--- src/rtl/instr_fetch_ctrl.sv ---
// Fetch sequencer: owns the PC, drives instruction memory, and registers each word into a valid/ready stage for decode.
// Optional halt-on-self-jump detection is enabled by defining FETCH_HALT_DETECT_EN.
//
//   state | meaning
//   IDLE  | not fetching; the PC can still be redirected
//   FETCH | one fetch per cycle while run is high and the output stage can take a word
//   HALT  | a self-jump was issued; no fetches until a redirect or reset
module instr_fetch_ctrl #(
  parameter int                 ADDR_W   = 16,
  parameter int                 DATA_W   = 32,
  parameter logic [ADDR_W-1:0]  RESET_PC = '0
) (
  input  logic              clk,
  input  logic              rst,
  input  logic              run,
  input  logic              redirect_valid,
  input  logic [ADDR_W-1:0] redirect_pc,
  output logic [ADDR_W-1:0] imem_addr,
  input  logic [DATA_W-1:0] imem_instr,
  output logic              out_valid,
  input  logic              out_ready,
  output logic [DATA_W-1:0] out_instr,
  output logic [ADDR_W-1:0] out_pc,
  output logic              busy,
  output logic              halted,
  output logic [31:0]       fetch_count
);

  typedef enum logic [1:0] {IDLE, FETCH, HALT} state_t;

  state_t            state;
  logic [ADDR_W-1:0] pc;
  logic              accept;
  logic              fetch_slot;
  logic              halt_hit;

  assign imem_addr  = pc;
  assign accept     = out_valid && out_ready;
  assign fetch_slot = (state == FETCH) && run && (!out_valid || out_ready) && !redirect_valid;
  assign busy       = (state == FETCH);

`ifdef FETCH_HALT_DETECT_EN
  // A jump whose target equals its own address spins forever; stop fetching instead.
  assign halt_hit = (imem_instr[31:26] == 6'b010100) && (imem_instr[ADDR_W-1:0] == pc);
  assign halted   = (state == HALT);
`else
  assign halt_hit = 1'b0;
  assign halted   = 1'b0;
`endif

  always_ff @(posedge clk) begin
    if (rst) begin
      state       <= IDLE;
      pc          <= RESET_PC;
      out_valid   <= 1'b0;
      out_instr   <= '0;
      out_pc      <= '0;
      fetch_count <= '0;
    end else begin
      if (accept)
        fetch_count <= fetch_count + 32'd1;

      if (redirect_valid) begin
        // Redirect beats fetch; an accepted word is still counted above before the flush.
        pc        <= redirect_pc;
        out_valid <= 1'b0;
        case (state)
          IDLE:    state <= IDLE;
          default: state <= run ? FETCH : IDLE;
        endcase
      end else begin
        case (state)
          IDLE:    if (run) state <= FETCH;
          FETCH:   if (!run) state <= IDLE;
          default: state <= HALT;
        endcase

        if (fetch_slot) begin
          out_instr <= imem_instr;
          out_pc    <= pc;
          out_valid <= 1'b1;
          pc        <= pc + ADDR_W'(1);
          if (halt_hit)
            state <= HALT;
        end else if (accept) begin
          out_valid <= 1'b0;
        end
      end
    end
  end

endmodule
--- config.mk ---
export PLATFORM = ihp-sg13g2
export DESIGN_NAME = instr_fetch_ctrl
export DESIGN_NICKNAME = d
export VERILOG_FILES = /design/src/rtl/instr_fetch_ctrl.sv
export SDC_FILE = /design/constraint.sdc
export NUM_CORES = 1
export LEC_CHECK = 0
export ABC_CLOCK_PERIOD_IN_PS = 1800
export BUFFER_PORTS_ARGS = -buffer_cell sg13g2_buf_2
export CAP_MARGIN = 20
export CORE_UTILIZATION = 56
export CTS_CLUSTER_SIZE = 8
export DETAILED_ROUTE_END_ITERATION = 16
export PLACE_DENSITY = 0.95
export SLEW_MARGIN = 20
export SYNTH_ARGS = -nofsm -noshare
export SYNTH_HDL_FRONTEND = slang
export SYNTH_SLANG_ARGS = --single-unit
export TNS_END_PERCENT = 5
--- constraint.sdc ---
create_clock -name clk -period 1.8 [get_ports clk]
set_input_delay 0.18 -clock clk [delete_from_list [all_inputs] [get_ports clk]]
set_output_delay 0.18 -clock clk [all_outputs]
set_load 0.05 [all_outputs]
==> flow_metrics.env, run 1 <==
export IMPL_cts_root_buffer="buf_4"
export IMPL_detailedPlacementHpwl_mm=15.1
export IMPL_crit_reg2reg_launch="state[1]"
export IMPL_violations="max-fanout violations"
export IMPL_drtIter0Drc=349
export IMPL_worst_slew_margin_rel_pct=79.5
export IMPL_cellPowerDensity_mw_per_mm2=411
export IMPL_power_switching_share_pct=16.5
export IMPL_total_negative_setup_slack_ps=0
export IMPL_layout_filler_cells=600
export IMPL_boundaryPins=152
export IMPL_timing_rr_end="out_instr[3]"
export IMPL_placementRows=31
export IMPL_max_freq_mhz=660
export IMPL_synth_ff_latch_count=99
export IMPL_arrival_ps=1720
export IMPL_post_route_drc_count=0
export IMPL_cts_htree_levels=4
export IMPL_routed_via_count=4276
export IMPL_timing_max_cap_violations=0
export IMPL_die_width_um=157
export IMPL_wire_length_of_the_first_global_routing_pass_mm=28.9
export IMPL_antenna_left=0
export IMPL_initial_utilization_pct=58.5
export IMPL_wl_per_cell_um=24.2
export IMPL_grt_pass1_vias=4168
export IMPL_layout_drive_gt1_share_pct=21.9
export IMPL_yosys_warnings=1
export IMPL_port_buffer_count=150
export IMPL_final_setup_viol_count=0
export IMPL_timing_hold_worst_start="imem_instr[12]"
export IMPL_cts_resized_gates=0
export IMPL_mappedNetlistArea_sq_mm=0.00836
export IMPL_min_period_over_period_pct=84.2
export IMPL_clock_share_of_power_pct=27.5
export IMPL_pre_cts_ws_ps=307
export IMPL_finalClockSkew_ps=5.82
export IMPL_synth_compound_area_share_pct=8.29
export IMPL_clk_insertion_delay_late_ps=330
export IMPL_p_int_mw=3.79
export IMPL_number_of_max_fanout_violations_in_the_final_report=1
export IMPL_leakagePower_nw=268
export IMPL_worst_pin_slew_ps=513
export IMPL_period_needed_ps=1520
export IMPL_synth_seq_area_share_pct=58.0
export IMPL_die_height_um=157
export IMPL_irDropWorstVdd_mv=15.6
export IMPL_worstHoldPathCells=3
export IMPL_tritoncts="done"
export IMPL_gate_count_post_synth=488
export IMPL_synth_comb_area_leader="simple AND/OR/NAND/NOR gates"
export IMPL_finalHoldViolations=0
export IMPL_grt_setup_unrepaired="false"
export IMPL_drt_pre_antenna_iters=4
export IMPL_timing_critical_path_required_ps=2010
export IMPL_worst_setup_path_end_kind="flip-flop"
export IMPL_synth_flop_cell="dfrbpq_1"
export IMPL_cts_setup_buffers=0
export IMPL_insertedDiodeCount=0
export IMPL_floorplan_die_area_sq_mm=0.0247
export IMPL_globalRouteOverflowTotal=0
export IMPL_placeableCoreArea_sq_mm=0.0143
export IMPL_category_of_the_critical_setup_timing_path="flip-flop to flip-flop"
export IMPL_fin_ws_ps=285
export IMPL_synth_xor_area_share_pct=7.81
export IMPL_yosys_mux_area_fraction_pct=0
export IMPL_ys_types=27
export IMPL_worst_r2r_path_depth=7
export IMPL_layout_nets=827
export IMPL_deepest_clock_path_buffer_count=2
export IMPL_net_switching_power_mw=0.750
export IMPL_hold_path_endpoint="out_instr[12]"
export IMPL_result_of_the_run="finished, violations left"
export IMPL_cts_sinks=99
export IMPL_area_growth_synth_to_final_pct=31.9
export IMPL_syn_avg_cell_area_sq_um=17.1
export IMPL_track_usage_pct=10.3
export IMPL_worst_r2r_setup_slack_ps=280
export IMPL_combPwrFrac_pct=5.5
export IMPL_antenna_violations_before_repair=0
export IMPL_tap_cell_count=0
export IMPL_cts_inserted_buffers=17
export IMPL_clkSlewWorstSetupHoldPaths_ps=40
export IMPL_sequentialPowerShare_pct=66.9
export IMPL_cp_max_fo=8
export IMPL_vias_per_cell=5.45
export IMPL_grt_start_max_net_pins=17
export IMPL_drt_wl_total_mm=19.0
export IMPL_finalMaxSlewViolations=0
export IMPL_finalWeightedCongestion=0.578
export IMPL_worst_setup_start_kind="flip-flop"
export IMPL_synthSimpleGateAreaFrac_pct=22.0
export IMPL_holdCritPathClass="input pin to flip-flop"
[sequential cells by signal, summed over array words and instances, names as in the netlist]
signal       flops
fetch_count     32
out_instr       32
imem_addr       16
out_pc          16
state            2
out_valid        1
[cell usage in the layout, fill, tap and decap left out, drive strengths merged]
master,instances
a21o,2
a21oi,64
a221oi,1
and2,6
and3,2
and4,1
buf,214
dfrbpq,99
dlygate4sd3,3
inv,23
nand2,115
nand3,23
nand3b,1
nand4,12
nor2,45
nor2b,5
nor3,9
nor4,7
o21ai,8
tiehi,99
tielo,1
xnor2,12
xor2,33
[layer usage]
layer	track usage, %	wire, um	up-vias
Metal5	0	0	-
Metal4	0.331	1090	0
Metal3	13.6	7280	208
Metal2	29.0	10700	1889
Metal1	-	-	2179
[metrics by stage]
| step | instance area, sq um | power (mW) | hold slack (ps) | utilization, % | std cells |
|---|---|---|---|---|---|
| 6_report | 11000 | 4.54 | 19.3 | 77.2 | 785 |
| 5_1_grt | 11000 | 4.67 | 0.353 | 77.2 | 785 |
| 3_5_place_dp | 10500 | 3.31 | 292 | 73.6 | 752 |
| 3_3_place_gp | 10500 | 3.30 | 285 | 73.6 | 752 |
| 4_1_cts | 11000 | 4.55 | 1.03 | 77.0 | 783 |
| 2_1_floorplan | 9070 | 3.21 | 269 | - | 586 |
[worst max-delay path, cell delays in order, from the launching register on]
cell and delay (ps):
dfrbpq_1 210, nand3b_1 290, nor2_1 160, nand2_1 260
buf_2 170, buf_1 150, nand2_1 80, a21oi_1 80
[logic make-up (layout without fill, tap and decap cells)]
family / after synthesis / after routing
and+or+nand+nor: 226 / 226
DFF: 99 / 99
other: 2 / 100
AOI/OAI and AO/OA: 75 / 75
xor gates and xnor gates: 45 / 45
buffers and inverters: 41 / 240
[cells in the mapped netlist, types with 5 or more instances]
cell | n | area [sq um]
nor3_1 | 7 | 63.5
inv_1 | 10 | 54.4
nor4_1 | 6 | 65.3
nor2b_1 | 5 | 45.4
xor2_1 | 33 | 479
nor2_1 | 44 | 319
buf_2 | 9 | 81.6
nand2_1 | 115 | 835
nand3_1 | 23 | 209
a21oi_1 | 64 | 581
nand4_1 | 12 | 131
o21ai_1 | 8 | 72.6
and2_1 | 6 | 54.4
dfrbpq_1 | 99 | 4850
buf_1 | 21 | 152
xnor2_1 | 12 | 174
[layout make-up]
type	instances	area, sq um	share of cell area [%]
inverter	10	54.4	0.493
tie	100	726	6.58
timing repair buffer	200	1750	15.9
sequential	99	4850	44.0
clock inverter	13	70.8	0.641
clock buffer	17	392	3.55
multi-input combinational	346	3190	28.9
[worst max path at each step]
stage,startpoint,end,slack [ps]
after floorplan,fetch_count[3],fetch_count[17],460
after global placement,out_valid,out_instr[29],380
after detailed placement,run,out_instr[3],310
after CTS,out_valid,out_instr[3],320
after global routing,fetch_count[10],fetch_count[28],150
final,state[1],out_instr[3],280
[what timing repair did]
item                                    4_1_cts  5_1_grt
hold buffers                                  1        2
endpoints found under the setup margin        0        0
hold endpoints to repair                      1        2
[power by group through the flow]
| stage | registers, mW | clock network, mW | logic, mW |
|---|---|---|---|
| CTS | 3.04 | 1.27 | 0.241 |
| floorplan | 3.12 | 0 | 0.0897 |
| detailed placement | 3.07 | 0 | 0.237 |
| finish | 3.04 | 1.25 | 0.251 |
| global route | 3.04 | 1.36 | 0.271 |
| global placement | 3.07 | 0 | 0.231 |
Note: power is estimated with default switching activity, not from simulation.
==> inputs of run 2 (changes only) <==
--- a/config.mk
+++ b/config.mk
@@ -5,13 +5,13 @@
 export SDC_FILE = /design/constraint.sdc
 export NUM_CORES = 1
 export LEC_CHECK = 0
-export ABC_CLOCK_PERIOD_IN_PS = 1800
+export ABC_CLOCK_PERIOD_IN_PS = 1480
 export BUFFER_PORTS_ARGS = -buffer_cell sg13g2_buf_2
 export CAP_MARGIN = 20
-export CORE_UTILIZATION = 56
+export CORE_UTILIZATION = 52
 export CTS_CLUSTER_SIZE = 8
 export DETAILED_ROUTE_END_ITERATION = 16
-export PLACE_DENSITY = 0.95
+export PLACE_DENSITY = 0.93
 export SLEW_MARGIN = 20
 export SYNTH_ARGS = -nofsm -noshare
 export SYNTH_HDL_FRONTEND = slang
==> constraint.sdc (replaced) <==
create_clock -name clk -period 1.48 [get_ports clk]
set_input_delay 0.148 -clock clk [delete_from_list [all_inputs] [get_ports clk]]
set_output_delay 0.148 -clock clk [all_outputs]
set_load 0.05 [all_outputs]
==> flow_metrics.env, run 2 (synthesis gave the netlist of run 1 again) <==
export IMPL_grt_setup_unrepaired="false"
export IMPL_pre_cts_ws_ps=108
export IMPL_tap_cell_count=0
export IMPL_final_setup_viol_count=0
export IMPL_holdCritPathClass="input pin to flip-flop"
export IMPL_number_of_max_fanout_violations_in_the_final_report=1
export IMPL_critical_path_top_delay_family="buffers and inverters"
export IMPL_die_height_um=162
export IMPL_p_int_mw=4.67
export IMPL_track_usage_pct=10.6
export IMPL_worstSetupPathDepth=10
export IMPL_detailedPlacementHpwl_mm=15.0
export IMPL_layout_drive_gt1_share_pct=21.5
export IMPL_post_route_core_utilization_pct=74.8
export IMPL_die_width_um=162
export IMPL_worst_slew_margin_rel_pct=87.0
export IMPL_route_layer_metal2_wl_mm=12.0
export IMPL_area_growth_synth_to_final_pct=40.9
export IMPL_tritoncts="done"
export IMPL_timing_critical_path_buf_inv=5
export IMPL_finalMaxSlewViolations=0
export IMPL_globalRouteOverflowTotal=0
export IMPL_wl_per_cell_um=24.7
export IMPL_finalWeightedCongestion=0.560
export IMPL_timing_rr_end="fetch_count[23]"
export IMPL_clkSlewWorstSetupHoldPaths_ps=40
export IMPL_worst_r2r_path_depth=7
export IMPL_period_needed_ps=1370
export IMPL_result_of_the_run="finished, violations left"
export IMPL_worst_r2r_setup_slack_ps=130
export IMPL_crit_slowest_cell="dlygate4sd3_1"
export IMPL_worstHoldPathCells=3
export IMPL_timing_critical_path_required_ps=1680
export IMPL_boundaryPins=152
export IMPL_wire_length_of_the_first_global_routing_pass_mm=31.2
export IMPL_arrival_ps=1570
export IMPL_cell_chain_critical_path="dlygate4sd3_1 > buf_2 > nand3b_1 > buf_1 > nor2_1 > nand2_2 > buf_4 > buf_1 > nand2_1 > a21oi_1"
export IMPL_sequentialPowerShare_pct=65.9
export IMPL_fin_area_sq_mm=0.0118
export IMPL_vias_per_cell=5.39
export IMPL_crit_reg2reg_launch="fetch_count[4]"
export IMPL_wl_metal3_mm=7.51
export IMPL_leakagePower_nw=333
export IMPL_cts_htree_levels=4
export IMPL_post_dp_cell_area_sq_mm=0.0106
export IMPL_cts_root_buffer="buf_4"
export IMPL_antenna_violations_before_repair=0
export IMPL_finalHoldViolations=0
export IMPL_layout_nets=875
export IMPL_routed_via_count=4488
export IMPL_irDropWorstVdd_mv=12.3
export IMPL_deepest_clock_path_buffer_count=2
export IMPL_fin_ws_ps=111
export IMPL_hold_worst_slack_ps=35.3
export IMPL_category_of_the_critical_setup_timing_path="input pin to flip-flop"
export IMPL_drt_pre_antenna_iters=5
export IMPL_placeableCoreArea_sq_mm=0.0157
export IMPL_final_common_cell="buf_2"
export IMPL_metal4RoutedLength_mm=1.02
export IMPL_worst_setup_path_end_kind="flip-flop"
export IMPL_most_used_cells_in_the_layout_excluding_fill_and_tap_cells="154 x buf_2, 114 x nand2_1, 99 x dfrbpq_1, 99 x tiehi, 64 x a21oi_1"
export IMPL_worst_pin_slew_ps=327
export IMPL_post_route_drc_count=0
export IMPL_drtIter0Drc=307
export IMPL_timing_max_cap_violations=0
export IMPL_combPwrFrac_pct=6.8
export IMPL_total_negative_setup_slack_ps=0
export IMPL_placementRows=33
export IMPL_cp_max_fo=8
export IMPL_top_regs="fetch_count (32), out_instr (32)"
export IMPL_critPathCapture="out_instr[12]"
export IMPL_cts_inserted_buffers=17
export IMPL_power_switching_share_pct=16.8
export IMPL_finalClockSkew_ps=10.4
export IMPL_clk_insertion_delay_late_ps=330
export IMPL_drt_wl_total_mm=20.6
export IMPL_power_total_mw=5.61
export IMPL_worst_setup_start_kind="input pin"
export IMPL_max_freq_mhz=731
export IMPL_cts_sinks=99
export IMPL_net_switching_power_mw=0.942
export IMPL_port_buffer_count=150
export IMPL_grt_pass1_vias=4337
export IMPL_clock_share_of_power_pct=27.3
export IMPL_min_period_over_period_pct=92.5
export IMPL_antenna_left=0
export IMPL_initial_utilization_pct=53.1
export IMPL_timing_critical_path_mode_cell="buf_1"
export IMPL_timing_critical_path_from="run"
export IMPL_cellPowerDensity_mw_per_mm2=476
export IMPL_floorplan_die_area_sq_mm=0.0262
export IMPL_layoutNonFillerInstCount=833
export IMPL_grt_start_max_net_pins=17
export IMPL_placed_cells=757
export IMPL_insertedDiodeCount=0
export IMPL_violations="max-fanout violations"
export IMPL_slowest_stage_delay_on_critical_path_ps=360
## run 2: cell types whose count changed in the layout (fill, tap and decap cells not counted), sizes merged
cell	before	now
dlygate4sd3	3	44
buf	214	221
## run 2: cell type report
cell class | count | area [sq um]
inverters | 10 | 54.4
clock buffers | 17 | 392
fillers | 646 | 3960
clock inverters | 13 | 70.8
multi-input cells | 346 | 3190
flip-flops and latches | 99 | 4850
tie cells | 100 | 726
repair buffers | 248 | 2500
## run 2: power groups by stage
stage / logic, mW / clock network, mW / registers (mW)
5_1_grt: 0.408 / 1.68 / 3.70
2_1_floorplan: 0.109 / 0 / 3.79
6_report: 0.380 / 1.53 / 3.70
3_3_place_gp: 0.284 / 0 / 3.73
3_5_place_dp: 0.292 / 0 / 3.74
4_1_cts: 0.358 / 1.55 / 3.69
## run 2: worst min path at each step
stage                    start       endpoint  slack [ps]
2_1_floorplan              run       state[0]         240
3_3_place_gp      out_instr[0]   out_instr[0]         280
3_5_place_dp     out_instr[15]  out_instr[15]         290
4_1_cts        redirect_pc[12]  imem_addr[12]         0.6
5_1_grt         redirect_pc[5]   imem_addr[5]           8
6_report        redirect_pc[6]   imem_addr[6]          40
## run 2: per-layer routing
layer   global-route usage (%)  share of wire (%)  vias to the layer above
Metal5                       0               0.11                        -
Metal4                   0.625                4.9                        2
Metal3                    13.4                 36                      151
Metal2                    30.4                 58                     2064
Metal1                       -                  -                     2271
## run 2: worst reg2reg max path, stage by stage, from the launching register on
cell      delay [ps]
dfrbpq_1         220
nand4_1          270
nor3_2           140
buf_1            170
buf_1            110
nand3_1          120
xor2_1           130
nor2_1            70
## run 2: what timing repair did
item	CTS	global route
setup buffers	0	2
hold buffers	40	4
endpoints found under the hold margin	40	4
resized for setup	0	1
endpoints found under the setup margin	0	32
